**src/rtl/ro_puf_pkg.sv**
```systemverilog
`default_nettype none
// ============================================================================
//  Module      : ro_puf_pkg
//  Description : Shared types and constants for the RO-PUF challenge
//                sequencer: FSM state encoding, synchronizer depth and the
//                number of pipeline-flush cycles after each window.
//  Revision    : 1.0 - initial release
// ============================================================================
package ro_puf_pkg;

    typedef enum logic [2:0] {
        S_IDLE    = 3'd0,
        S_SETTLE  = 3'd1,
        S_MEASURE = 3'd2,
        S_DRAIN   = 3'd3,
        S_COMPARE = 3'd4,
        S_DONE    = 3'd5
    } state_t;

    // Flops between the asynchronous RO output and the edge detector.
    localparam int C_SYNC_DEPTH   = 2;

    // Cycles after the window with counting still enabled, long enough to
    // push the last edge through the synchronizer and the previous-value flop.
    localparam int C_DRAIN_CYCLES = 2;

endpackage : ro_puf_pkg
`default_nettype wire

```
**src/rtl/ro_edge_counter.sv**
```systemverilog
`default_nettype none
// ============================================================================
//  Module      : ro_edge_counter
//  Description : Synchronizes one asynchronous divided-RO output, detects
//                rising edges and counts them in a saturating counter.
//  Ports       : clk, rst  - system clock, synchronous active-high reset
//                din       - asynchronous RO divider output
//                clr       - clear the count (priority over en)
//                en        - count enable
//                cnt       - current edge count (saturates at all-ones)
//  Revision    : 1.0 - initial release
// ============================================================================
module ro_edge_counter
    import ro_puf_pkg::*;
#(
    parameter int CNT_W      = 16,
    parameter int SYNC_DEPTH = C_SYNC_DEPTH
) (
    input  logic             clk,
    input  logic             rst,
    input  logic             din,
    input  logic             clr,
    input  logic             en,
    output logic [CNT_W-1:0] cnt
);

    localparam logic [CNT_W-1:0] C_CNT_MAX = {CNT_W{1'b1}};

    logic [SYNC_DEPTH-1:0] r_sync;
    logic                  r_prev;
    logic [CNT_W-1:0]      r_cnt;
    logic                  w_rise;

    assign w_rise = r_sync[SYNC_DEPTH-1] & ~r_prev;
    assign cnt    = r_cnt;

    always_ff @(posedge clk) begin
        if (rst) begin
            r_sync <= '0;
            r_prev <= 1'b0;
            r_cnt  <= '0;
        end else begin
            r_sync <= {r_sync[SYNC_DEPTH-2:0], din};
            r_prev <= r_sync[SYNC_DEPTH-1];
            if (clr) begin
                r_cnt <= '0;
            end else if (en && w_rise && (r_cnt != C_CNT_MAX)) begin
                r_cnt <= r_cnt + CNT_W'(1);
            end
        end
    end

endmodule : ro_edge_counter
`default_nettype wire

```
**src/rtl/ro_puf_challenge_sequencer.sv**
```systemverilog
`default_nettype none
// ============================================================================
//  Module      : ro_puf_challenge_sequencer
//  Description : Walks RESP_BITS ring-oscillator pairs per challenge. Each
//                pair is enabled, allowed to settle, edge-counted over a fixed
//                window and compared; the resulting bits are returned on a
//                valid/ready handshake together with a tie mask.
//  Ports       : clk, rst                - clock, synchronous active-high reset
//                chal_valid/chal_ready   - challenge handshake (ready in IDLE)
//                chal_a, chal_b          - base indices of oscillators A and B
//                chal_err                - 1-cycle pulse, chal_a == chal_b
//                ro_en                   - pair enable to the RO array
//                ro_div                  - divided RO outputs (asynchronous)
//                resp_valid/resp_ready   - response handshake
//                resp, tie_mask          - A>B and A==B bits per pair
//                busy                    - not in IDLE
//  Revision    : 1.0 - initial release
// ============================================================================
module ro_puf_challenge_sequencer
    import ro_puf_pkg::*;
#(
    parameter  int NUM_RO    = 8,
    parameter  int RESP_BITS = 8,
    parameter  int WINDOW    = 1024,
    parameter  int SETTLE    = 4,
    parameter  int CNT_W     = 16,
    localparam int IDX_W     = $clog2(NUM_RO)
) (
    input  logic                 clk,
    input  logic                 rst,
    input  logic                 chal_valid,
    output logic                 chal_ready,
    input  logic [IDX_W-1:0]     chal_a,
    input  logic [IDX_W-1:0]     chal_b,
    output logic                 chal_err,
    output logic [NUM_RO-1:0]    ro_en,
    input  logic [NUM_RO-1:0]    ro_div,
    output logic                 resp_valid,
    input  logic                 resp_ready,
    output logic [RESP_BITS-1:0] resp,
    output logic [RESP_BITS-1:0] tie_mask,
    output logic                 busy
);

    localparam int               C_TMR_MAX = (WINDOW > SETTLE) ? WINDOW : SETTLE;
    localparam int               C_TMR_W   = $clog2(C_TMR_MAX + 1);
    localparam logic [IDX_W-1:0] C_K_LAST  = IDX_W'(RESP_BITS - 1);

    state_t                 r_state;
    state_t                 w_next;
    logic [C_TMR_W-1:0]     r_tmr;
    logic [IDX_W-1:0]       r_k;
    logic [IDX_W-1:0]       r_base_a;
    logic [IDX_W-1:0]       r_base_b;
    logic [RESP_BITS-1:0]   r_resp;
    logic [RESP_BITS-1:0]   r_tie;
    logic                   r_chal_err;
    logic [NUM_RO-1:0]      r_ro_en;

    logic [IDX_W-1:0]       w_k_next;
    logic [IDX_W-1:0]       w_base_a_next;
    logic [IDX_W-1:0]       w_base_b_next;
    logic [IDX_W-1:0]       w_idx_a_next;
    logic [IDX_W-1:0]       w_idx_b_next;
    logic [NUM_RO-1:0]      w_ro_en_next;
    logic                   w_accept;
    logic                   w_reject;

    logic [IDX_W-1:0]       w_idx_a;
    logic [IDX_W-1:0]       w_idx_b;
    logic [CNT_W-1:0]       w_cnt_a;
    logic [CNT_W-1:0]       w_cnt_b;
    logic                   w_cnt_clr;
    logic                   w_cnt_en;

    // ------------------------------------------------------------------
    // State register
    // ------------------------------------------------------------------
    always_ff @(posedge clk) begin
        if (rst) begin
            r_state <= S_IDLE;
        end else begin
            r_state <= w_next;
        end
    end

    // ------------------------------------------------------------------
    // Next-state, next pair index and next enable pattern
    // ------------------------------------------------------------------
    always_comb begin
        w_next        = r_state;
        w_k_next      = r_k;
        w_base_a_next = r_base_a;
        w_base_b_next = r_base_b;
        w_accept      = 1'b0;
        w_reject      = 1'b0;

        case (r_state)
            S_IDLE: begin
                if (chal_valid) begin
                    if (chal_a == chal_b) begin
                        w_reject = 1'b1;
                    end else begin
                        w_accept      = 1'b1;
                        w_next        = S_SETTLE;
                        w_base_a_next = chal_a;
                        w_base_b_next = chal_b;
                        w_k_next      = '0;
                    end
                end
            end
            S_SETTLE: begin
                if (r_tmr == C_TMR_W'(SETTLE - 1)) w_next = S_MEASURE;
            end
            S_MEASURE: begin
                if (r_tmr == C_TMR_W'(WINDOW - 1)) w_next = S_DRAIN;
            end
            S_DRAIN: begin
                if (r_tmr == C_TMR_W'(C_DRAIN_CYCLES - 1)) w_next = S_COMPARE;
            end
            S_COMPARE: begin
                if (r_k == C_K_LAST) begin
                    w_next = S_DONE;
                end else begin
                    w_next   = S_SETTLE;
                    w_k_next = r_k + IDX_W'(1);
                end
            end
            S_DONE: begin
                if (resp_ready) w_next = S_IDLE;
            end
            default: begin
                w_next = S_IDLE;
            end
        endcase

        // Natural IDX_W wrap gives the modulo-NUM_RO pair index.
        w_idx_a_next = w_base_a_next + w_k_next;
        w_idx_b_next = w_base_b_next + w_k_next;

        // The enable is registered from the next state so the RO array sees
        // a clean flop output, and reset clears it on the same edge.
        w_ro_en_next = '0;
        if ((w_next == S_SETTLE) || (w_next == S_MEASURE)) begin
            w_ro_en_next = (NUM_RO'(1) << w_idx_a_next) | (NUM_RO'(1) << w_idx_b_next);
        end
    end

    // ------------------------------------------------------------------
    // Datapath registers
    // ------------------------------------------------------------------
    always_ff @(posedge clk) begin
        if (rst) begin
            r_tmr      <= '0;
            r_k        <= '0;
            r_base_a   <= '0;
            r_base_b   <= '0;
            r_resp     <= '0;
            r_tie      <= '0;
            r_chal_err <= 1'b0;
            r_ro_en    <= '0;
        end else begin
            // Each state times itself from zero.
            r_tmr      <= (w_next != r_state) ? '0 : r_tmr + C_TMR_W'(1);
            r_k        <= w_k_next;
            r_base_a   <= w_base_a_next;
            r_base_b   <= w_base_b_next;
            r_chal_err <= w_reject;
            r_ro_en    <= w_ro_en_next;

            if (w_accept) begin
                r_resp <= '0;
                r_tie  <= '0;
            end else if (r_state == S_COMPARE) begin
                for (int i = 0; i < RESP_BITS; i++) begin
                    if (r_k == IDX_W'(i)) begin
                        r_resp[i] <= (w_cnt_a > w_cnt_b);
                        r_tie[i]  <= (w_cnt_a == w_cnt_b);
                    end
                end
            end
        end
    end

    // ------------------------------------------------------------------
    // Edge counters. The pair index is stable whenever ro_en is set, so the
    // mux ahead of the synchronizers only switches while the ROs are off.
    // ------------------------------------------------------------------
    assign w_idx_a   = r_base_a + r_k;
    assign w_idx_b   = r_base_b + r_k;
    assign w_cnt_clr = (r_state == S_SETTLE);
    assign w_cnt_en  = (r_state == S_MEASURE) || (r_state == S_DRAIN);

    ro_edge_counter #(
        .CNT_W      (CNT_W),
        .SYNC_DEPTH (C_SYNC_DEPTH)
    ) u_cnt_a (
        .clk (clk),
        .rst (rst),
        .din (ro_div[w_idx_a]),
        .clr (w_cnt_clr),
        .en  (w_cnt_en),
        .cnt (w_cnt_a)
    );

    ro_edge_counter #(
        .CNT_W      (CNT_W),
        .SYNC_DEPTH (C_SYNC_DEPTH)
    ) u_cnt_b (
        .clk (clk),
        .rst (rst),
        .din (ro_div[w_idx_b]),
        .clr (w_cnt_clr),
        .en  (w_cnt_en),
        .cnt (w_cnt_b)
    );

    // ------------------------------------------------------------------
    // Outputs
    // ------------------------------------------------------------------
    assign chal_ready = (r_state == S_IDLE);
    assign busy       = (r_state != S_IDLE);
    assign resp_valid = (r_state == S_DONE);
    assign chal_err   = r_chal_err;
    assign ro_en      = r_ro_en;
    assign resp       = r_resp;
    assign tie_mask   = r_tie;

endmodule : ro_puf_challenge_sequencer
`default_nettype wire
```
**config.mk**
```make
export PLATFORM = ihp-sg13g2
export DESIGN_NAME = ro_puf_challenge_sequencer
export DESIGN_NICKNAME = d
export VERILOG_FILES = /design/src/rtl/ro_puf_pkg.sv /design/src/rtl/ro_edge_counter.sv /design/src/rtl/ro_puf_challenge_sequencer.sv
export SDC_FILE = /design/constraint.sdc
export NUM_CORES = 1
export LEC_CHECK = 0
export BUFFER_PORTS_ARGS = -buffer_cell sg13g2_buf_2
export CORE_ASPECT_RATIO = 1.75
export CORE_UTILIZATION = 50
export DETAILED_ROUTE_END_ITERATION = 12
export PLACE_DENSITY = 0.79
export SYNTH_ARGS = -nofsm -noshare
export SYNTH_HDL_FRONTEND = slang
export SYNTH_SLANG_ARGS = --single-unit
```
**constraint.sdc**
```tcl
create_clock -name clk -period 3.4 [get_ports clk]
set_clock_uncertainty 0.05 [all_clocks]
set_input_delay 0.34 -clock clk [delete_from_list [all_inputs] [get_ports clk]]
set_output_delay 0.34 -clock clk [all_outputs]
set_load 0.01 [all_outputs]
```
==> results.ini, run 1 <==
[sta]
post-route-min-period_ns = 2.03
setup_tns_ns = 0
slew_headroom_pct = 86.5
grt_setup_unrepaired = no
setup_ws_ns = 1.37
drv_fanout = 1
fmax_mhz = 493
setup_viol = 0
period_share_pct = 59.7
hold_viol = 0
tightest_slew_ns = 0.338
drv_slew = 0

[die]
start_util_pct = 51.1
fp-row-count = 47
die_h_um = 216
die-area_mm2 = 0.0298
tap_cells = 0
die_w_um = 138
ioPinCount = 46
core_area_mm2 = 0.0182

[clock_tree]
postCtsResizedCells = 0
h-tree-depth = 4
cts.sinks = 86
cts-root-buf = buf_8
clkLatencyLatePin_ns = 0.30
postCtsSetupBuffers = 0
clkSlewWorstSetupHoldPaths_ns = 0.03
numCtsBuffers = 17
hold_buffers = 0
cts_tree = built
max-clock-path-buffers = 2

[yosys]
syn_area_mm2 = 0.00933
synth-main-ff-cell = dfrbpq_1
ys_seq_area_share_pct = 45.2
ys_types = 35
avgSynthCellArea_um2 = 15.9
yosysWarnings = 1
ys_ff_latch = 86
synthCells = 586

[pwr]
internal_power_mw = 2.18
pwr-share-clk_pct = 39.7
power_frac_comb_pct = 6.0
p_total_mw = 2.60
p_switching_mw = 0.424
switching_share_pct = 16.3
sequentialPowerShare_pct = 54.3
ir_drop_mv = 2.35
p_per_area_mw_per_mm2 = 239
p_leak_nw = 514

[critical_path]
cp_max_fo = 8
r2r_setup_slack_ns = 1.37
required_ns = 3.51
path_class = register to register
reg2reg_depth = 10
rr_startpoint = r_state[2]$_SDFF_PP0_
critPathArrivalTime_ns = 2.14
crit_path_end_kind = register
worst_setup_path_start_kind = register
worstReg2RegEnd = ro_en[7]$_SDFF_PP0_

[drt]
ant_nets = 0
drtPass1Iterations = 5
drc = 0
routed_via_density = 5.94
drt_iter0_markers = 273
avgRoutedWirePerCell_um = 22.7
routed_wl_mm = 16.3
via_count = 4249

[worst_hold_path]
hold_start = rst
whs_endpoint = r_state[2]$_SDFF_PP0_
hold_class = input pin to register
holdPathStages = 2

[status]
violations = fanout limit
status = finished, violations left

[run]
drv_cap = 0

[place]
placed_cell_area_mm2 = 0.0101
preCtsSetupSlack_ns = 1.31
io_buffers = 45
hpwlAfterDp_mm = 12.9
place.gp.congestion = 0.536

[grt]
grt_start_max_net_pins = 17
overflow = 0
grt_pass1_vias = 4038
grt_pass1_wl_mm = 26.5
grt_usage_pct = 7.98
antenna_found_initial = 0

[layout]
final_nets = 725
diodes = 0
fin_area_mm2 = 0.0109
utilization_pct = 59.6
final_layout_size_suffix_gt1_share_pct = 9.51
area.growth.synth_to_final_pct = 16.6

-- kinds of logic after synthesis --
group / Yosys count / share of synthesized area [%]
compound gates: 72 / 7.93
mux: 18 / 4.38
simple gates: 278 / 26.6
buf+inv: 64 / 5.43
xor+xnor: 67 / 10.4
other cells: 1 / 0.0778
flops: 86 / 45.2
-- sequential cells by signal, indices dropped and copies added, names as in the netlist --
name / cells
u_cnt_a.cnt: 16
u_cnt_b.cnt: 16
r_tmr: 11
resp: 8
ro_en: 8
tie_mask: 8
r_base_a: 3
r_base_b: 3
r_k: 3
r_state: 3
u_cnt_a.r_sync: 2
u_cnt_b.r_sync: 2
chal_err: 1
u_cnt_a.r_prev: 1
u_cnt_b.r_prev: 1
-- area by class of cell --
type,count,area (um2)
multi-input cells,435,4600
fillers,987,7370
clock inverters,10,54.4
flip-flops and latches,86,4210
inverters,19,103
repair buffers,62,532
tie cells,86,624
clock buffers,17,749
-- worst max path at each step --
stage | start | to | slack [ns] | cells after the start
3_3_place_gp | chal_a[2] | ro_en[5]$_SDFF_PP0_ | 1.39 | 10
4_1_cts | r_state[2]$_SDFF_PP0_ | ro_en[7]$_SDFF_PP0_ | 1.38 | 10
6_report | r_state[2]$_SDFF_PP0_ | ro_en[7]$_SDFF_PP0_ | 1.37 | 10
3_5_place_dp | chal_a[2] | ro_en[5]$_SDFF_PP0_ | 1.31 | 10
2_1_floorplan | chal_a[1] | ro_en[0]$_SDFF_PP0_ | 1.70 | 8
5_1_grt | r_state[2]$_SDFF_PP0_ | ro_en[7]$_SDFF_PP0_ | 1.18 | 10
-- cells in the mapped netlist, types with 2 or more instances --
master	instances	area (um2)
mux4_1	4	152
nand3b_1	6	76.2
nand4_1	17	185
and4_1	6	87.1
inv_1	19	103
a21oi_2	2	29.0
mux2_1	13	236
a22oi_1	5	54.2
dfrbpq_1	86	4210
a21oi_1	19	172
nand3_1	37	336
and3_1	5	63.5
and2_1	35	318
xnor2_1	39	566
nor2_1	55	399
o21ai_1	32	290
nand2b_1	28	254
nor3_1	12	109
a221oi_1	9	131
xor2_1	28	406
nand2_1	40	290
nor2_2	2	21.8
a21o_1	5	63.5
nor2b_1	24	218
buf_2	8	72.6
buf_1	34	247
nor4_1	5	54.4
or3_1	4	50.8
-- routing by layer --
| layer | GRT usage, % | wire, um | vias to the layer above |
|---|---|---|---|
| Metal1 | - | - | 2208 |
| Metal3 | 8.88 | 5260 | 163 |
| Metal5 | 0 | 0 | - |
| Metal2 | 25.1 | 9880 | 1878 |
| Metal4 | 0.385 | 1120 | 0 |
-- placed cells by master, fill, tap and decap left out --
master,count
nand2b_1,28
xnor2_1,39
nor4_1,5
buf_8,1
mux2_2,1
mux4_1,4
nor2b_1,24
o21ai_1,32
nand4_1,17
a221oi_1,9
mux2_1,13
nand2_2,1
xor2_1,28
and3_1,5
or2_1,1
nor2_1,55
and2_1,35
a22oi_1,5
a21oi_2,2
nor3_1,12
a21o_1,5
nor2_2,2
a21oi_1,19
nand3_1,37
nand3b_1,6
and4_1,6
inv_1,29
nand2_1,40
tiehi,86
buf_1,17
buf_16,16
buf_2,45
dfrbpq_1,86
or3_1,4
-- through the flow --
step	instances	hold slack (ns)
CTS	715	0.137
global placement	688	0.198
finish	715	0.146
floorplan	671	0.196
global route	715	0.134
detailed placement	688	0.199
-- power groups by stage --
stage | Combinational [mW] | Clock (mW) | Sequential (mW)
after floorplan | 0.125 | 0 | 1.42
after global placement | 0.149 | 0 | 1.42
after detailed placement | 0.154 | 0 | 1.42
after CTS | 0.155 | 1.05 | 1.41
after global routing | 0.173 | 1.09 | 1.41
final | 0.156 | 1.03 | 1.41
-- worst max-delay path, cell delays in order (launching register included) --
cell      delay (ns)
dfrbpq_1        0.20
buf_1           0.18
or3_1           0.19
nor2_2          0.08
buf_1           0.13
a21o_1          0.14
a221oi_1        0.32
and3_1          0.19
a221oi_1        0.07
xnor2_1         0.21
o21ai_1         0.13
(Power assumes the default switching activity.)
==> inputs of run 2 (changes only) <==
Settings changed: PLACE_DENSITY 0.79 to 0.82.
Clock period 3.4 ns to 1.7 ns, I/O delays scaled along.
==> run 2 against run 1 <==
  * The run ends with fanout limit, setup timing unresolved
  * Register-to-register slack got worse by 1.4 ns
  * Cell count increased by 9.8%
  * Non-clock buffer count increased by 70
  * Worst hold slack got worse by 0.12 ns
  * First-iteration DRC count decreased by 8.4%
  * Utilization increased by 3.4 points
  * Sequential power increased by 100%
  * Fmax increased by 17%
  * Via count increased by 5.6%
  * Power increased by 100%
  * Largest cell class unchanged
==> results.ini, run 2 (synthesized netlist as in run 1, its figures left out) <==
[critical_path]
cpMostUsedCell = buf_1
crit_path_end_kind = register
worst_setup_path_start_kind = register
cp_max_fo = 6
cp_slowest_cell = or3_1
critPathArrivalTime_ns = 1.84
crit_chain = or3_1, nor2_2, buf_1, nor2_1, a221oi_1, buf_2, buf_1, and2_2, mux2_1, nand2b_1, o21ai_1
path_class = register to register
cp_slowest_stage_delay_ns = 0.21
required_ns = 1.80

[place]
hpwlAfterDp_mm = 13.7
io_buffers = 45
place.gp.congestion = 0.533
preCtsSetupSlack_ns = -0.0196
post-place-cells = 744

[clock_tree]
clkLatencyLatePin_ns = 0.30
cts.sinks = 86
cts_tree = built
h-tree-depth = 4
clkSlewWorstSetupHoldPaths_ns = 0.03
max-clock-path-buffers = 2
numCtsBuffers = 17
cts-root-buf = buf_8

[grt]
antenna_found_initial = 0
grt_start_max_net_pins = 17
grt_pass1_vias = 4196
grt_usage_pct = 8.06
overflow = 0
grt_pass1_wl_mm = 26.9

[status]
status = finished, violations left
violations = fanout limit, setup timing

[sta]
grt_setup_unrepaired = yes
slew_headroom_pct = 89.2
setup_viol = 3
post-route-min-period_ns = 1.74
tightest_slew_ns = 0.270
drv_slew = 0
drv_fanout = 1
period_share_pct = 102
whs_ns = 0.0254
setup_tns_ns = -0.0664
setup_ws_ns = -0.0377
fmax_mhz = 575
hold_viol = 0

[layout]
final_nets = 795
layout_commonest_cell = tiehi
nFillCells = 931
diodes = 0
instances_no_fill = 785
area.growth.synth_to_final_pct = 23.2
layout_common_cells = 86 x tiehi, 83 x dfrbpq_1, 77 x buf_1, 54 x nor2_1, 52 x buf_2
final_layout_size_suffix_gt1_share_pct = 11.6

[drt]
wl_metal4_mm = 1.43
routed_wl_mm = 17.1
drc = 0
drt_iter0_markers = 250
wl_metal2_mm = 10.3
wl_metal3_mm = 5.37
via_count = 4488
avgRoutedWirePerCell_um = 21.7
routed_via_density = 5.72
drtPass1Iterations = 4
ant_nets = 0

[die]
die_h_um = 216
core_area_mm2 = 0.0182
die-area_mm2 = 0.0298
start_util_pct = 51.1
tap_cells = 0
die_w_um = 138
ioPinCount = 46
fp-row-count = 47

[pwr]
ir_drop_mv = 5.89
p_per_area_mw_per_mm2 = 457
p_leak_nw = 486

[run]
drv_cap = 0

[worst_hold_path]
hold_class = input pin to register

==> run 2: cell count changes in the layout (fill, tap and decap cells not counted), moves of 3 or more <==
| cell | previous run | this run |
|---|---|---|
| dfrbpq_1 | 86 | 83 |
| buf_1 | 17 | 77 |
| buf_2 | 45 | 52 |
| dfrbpq_2 | 0 | 3 |
| nor4_2 | 0 | 3 |
| nor2b_2 | 0 | 3 |
| nor4_1 | 5 | 2 |
| nor2b_1 | 24 | 21 |
==> run 2: final cells by class <==
cell class | instances | area (um2) | area share (%)
Tie cell | 86 | 624 | 5.43
Clock inverter | 10 | 54.4 | 0.473
Timing Repair Buffer | 132 | 1090 | 9.44
Multi-Input combinational cell | 435 | 4660 | 40.5
Clock buffer | 17 | 749 | 6.52
Sequential cell | 86 | 4220 | 36.7
Inverter | 19 | 105 | 0.915
==> run 2: layer usage <==
| layer | track usage (%) | up-vias | share of wire [%] |
|---|---|---|---|
| Metal1 | - | 2344 | - |
| Metal2 | 25.4 | 1926 | 60 |
| Metal3 | 9.04 | 216 | 31 |
| Metal4 | 0.209 | 2 | 8.4 |
| Metal5 | 0 | - | 0.029 |
==> run 2: final timing paths <==
kind / startpoint / endpoint / slack, ns / depth (start not counted)
setup / recovery: r_state[0]$_SDFF_PP0_ / ro_en[2]$_SDFF_PP0_ / -0.04 / 11
hold / removal: chal_a[1] / r_base_a[1]$_SDFF_PP0_ / 0.03 / 3
setup reg to reg: r_state[0]$_SDFF_PP0_ / ro_en[2]$_SDFF_PP0_ / -0.04 / 11
hold reg to reg: u_cnt_a.r_sync[0]$_SDFF_PP0_ / u_cnt_a.r_sync[1]$_SDFF_PP0_ / 0.21 / 1
==> run 2: metrics by stage <==
step / instance area, um2 / total power, mW / utilization, %
after detailed placement: 10500 / 3.18 / 57.6
final: 11500 / 5.26 / 63.0
after CTS: 11300 / 5.28 / 62.2
after global placement: 10500 / 3.17 / 57.6
after floorplan: 9950 / 3.08 / -
after global routing: 11500 / 5.42 / 63.0
==> run 2: critical path: cells and delay by family (launching register included) <==
kind	cells	cell delay, ns
AND/OR/NAND/NOR	5	0.61
flip-flops	1	0.20
multiplexers	1	0.10
buffers and inverters	3	0.34
AO/OA/AOI/OAI	2	0.31
==> run 2: where the power goes <==
part,internal (mW),switching [mW],total [mW]
logic,0.163,0.203,0.366
clock network,1.42,0.645,2.07
registers,2.80,0.0215,2.82
total,4.39,0.870,5.26
==> run 2: what timing repair did <==
action / CTS / global route
hold buffers: 1 / 0
resized for setup: 0 / 16
gates cloned: 0 / 0
endpoints found under the setup margin: 6 / 37
setup buffers: 3 / 10
pin swaps: 8 / 19
hold endpoints to repair: 1 / 0
==> inputs of run 3 (changes only) <==
Settings changed: BUFFER_PORTS_ARGS -buffer_cell sg13g2_buf_2 to default, DONT_BUFFER_PORTS from default to 1, PLACE_DENSITY 0.82 to 0.79.
==> run 3 against run 2 <==
  * The flow finishes with violations (fanout limit)
  * Critical path depth fell by 3
  * Non-clock buffer count fell by 48
  * Via count barely moved
  * Clock power barely moved
  * Cell area fell by 2.9%
  * Critical endpoint unchanged
==> results.ini, run 3 (synthesized netlist as in run 1, its figures left out) <==
[status]
status = finished, violations left
violations = fanout limit

[place]
io_buffers = 0
preCtsSetupSlack_ns = -0.0331
hpwlAfterDp_mm = 13.6
placed_cell_area_mm2 = 0.0100
place.gp.congestion = 0.560

[sta]
setup_viol = 0
period_share_pct = 98.6
setup_ws_ns = 0.0232
hold_viol = 0
post-route-min-period_ns = 1.68
fmax_mhz = 596
tightest_slew_ns = 0.292
slew_headroom_pct = 88.4
grt_setup_unrepaired = yes
drv_slew = 0
whs_ns = 0.0421
drv_fanout = 1

[layout]
layout_common_cells = 86 x tiehi, 84 x dfrbpq_1, 67 x buf_1, 51 x nor2_1, 39 x xnor2_1
area.growth.synth_to_final_pct = 19.6
final_layout_size_suffix_gt1_share_pct = 7.06
diodes = 0
final_nets = 747
nFillCells = 937
fin_area_mm2 = 0.0112
layout_commonest_cell = tiehi
utilization_pct = 61.2

[die]
die_w_um = 138
core_area_mm2 = 0.0182
die-area_mm2 = 0.0298
fp-row-count = 47
tap_cells = 0
start_util_pct = 51.1
ioPinCount = 46
die_h_um = 216

[critical_path]
path_class = register to register
worst_setup_path_start_kind = register
critPathArrivalTime_ns = 1.80
crit_chain = or3_1, nor2_2, a21o_1, a221oi_1, and3_1, a221oi_1, xor2_1, o21ai_1
cp_max_fo = 8
cp_slowest_stage_delay_ns = 0.25
required_ns = 1.82
cpMostUsedCell = a221oi_1
path_buf_inv = 0
cp_top_family = compound AO/OA/AOI/OAI gates
crit_path_end_kind = register
cp_slowest_cell = xor2_1

[drt]
drtPass1Iterations = 4
wl_metal4_mm = 1.35
routed_via_density = 6.08
ant_nets = 0
drc = 0
routed_wl_mm = 17.5
via_count = 4484
wl_metal2_mm = 10.5
wl_metal3_mm = 5.68
drt_iter0_markers = 374
avgRoutedWirePerCell_um = 23.8

[pwr]
pwr-share-clk_pct = 39.5
sequentialPowerShare_pct = 53.9
p_leak_nw = 504
p_per_area_mw_per_mm2 = 469
p_total_mw = 5.23
p_switching_mw = 0.865
ir_drop_mv = 5.84
internal_power_mw = 4.37
power_frac_comb_pct = 6.6
switching_share_pct = 16.5

[clock_tree]
clkLatencyLatePin_ns = 0.30
cts-root-buf = buf_8
numCtsBuffers = 17
max-clock-path-buffers = 2
h-tree-depth = 4
cts_tree = built
cts.sinks = 86
clkSlewWorstSetupHoldPaths_ns = 0.03

[grt]
grt_usage_pct = 8.16
overflow = 0
grt_pass1_wl_mm = 27.2
antenna_found_initial = 0
grt_start_max_net_pins = 17
grt_pass1_vias = 4186

[worst_hold_path]
hold_class = input pin to register

[run]
drv_cap = 0

-- run 3: changes by cell type in the layout (fill, tap and decap cells not counted), moves of 2 or more --
cell | previous run | this run
buf_1 | 77 | 67
buf_2 | 52 | 7
buf_8 | 2 | 4
dlygate4sd3_1 | 1 | 5
nand2_1 | 40 | 38
nand2_2 | 1 | 3
nor2_1 | 54 | 51
nor2_2 | 3 | 6
-- run 3: path summary, 6_finish.rpt --
path                                                   start                            to  slack, ns  cells after the start
worst max-delay path                   r_state[1]$_SDFF_PP0_           ro_en[2]$_SDFF_PP0_       0.02                      8
worst min-delay path                                     rst         r_state[0]$_SDFF_PP0_       0.04                      2
worst max register to register         r_state[1]$_SDFF_PP0_           ro_en[2]$_SDFF_PP0_       0.02                      8
worst min register to register  u_cnt_a.r_sync[0]$_SDFF_PP0_  u_cnt_a.r_sync[1]$_SDFF_PP0_       0.21                      1
-- run 3: final cells by class --
| type | instances | area [um2] | share of cell area (%) |
|---|---|---|---|
| Multi-Input combinational cell | 435 | 4680 | 42.0 |
| Sequential cell | 86 | 4220 | 37.8 |
| Clock buffer | 17 | 749 | 6.71 |
| Timing Repair Buffer | 84 | 731 | 6.55 |
| Tie cell | 86 | 624 | 5.59 |
| Inverter | 19 | 103 | 0.927 |
| Clock inverter | 10 | 54.4 | 0.488 |
-- run 3: metrics by stage --
step / TNS (ns) / instances
floorplan: 0 / 671
global placement: 0 / 689
detailed placement: -0.0974 / 689
CTS: 0 / 723
global route: -0.770 / 737
finish: 0 / 737
-- run 3: what timing repair did --
action,in CTS,in global routing
hold buffers,5,0
setup buffers,2,12
hold endpoints to repair,14,0
setup endpoints to repair,14,38
gates resized for setup,2,25
pin swaps,5,30
-- run 3: per-layer routing --
metal / vias up / share of wire (%) / GRT usage [%]
Metal1: 2257 / - / -
Metal2: 2004 / 60 / 25.5
Metal4: 2 / 7.7 / 0.690
Metal3: 221 / 32 / 8.96
Metal5: - / 0.22 / 0
-- run 3: power by group through the flow --
stage          clock network (mW)  registers [mW]  logic [mW]
3_3_place_gp                    0            2.84       0.288
2_1_floorplan                   0            2.83       0.250
4_1_cts                      2.10            2.82       0.310
6_report                     2.07            2.82       0.344
5_1_grt                      2.18            2.82       0.374
3_5_place_dp                    0            2.85       0.296
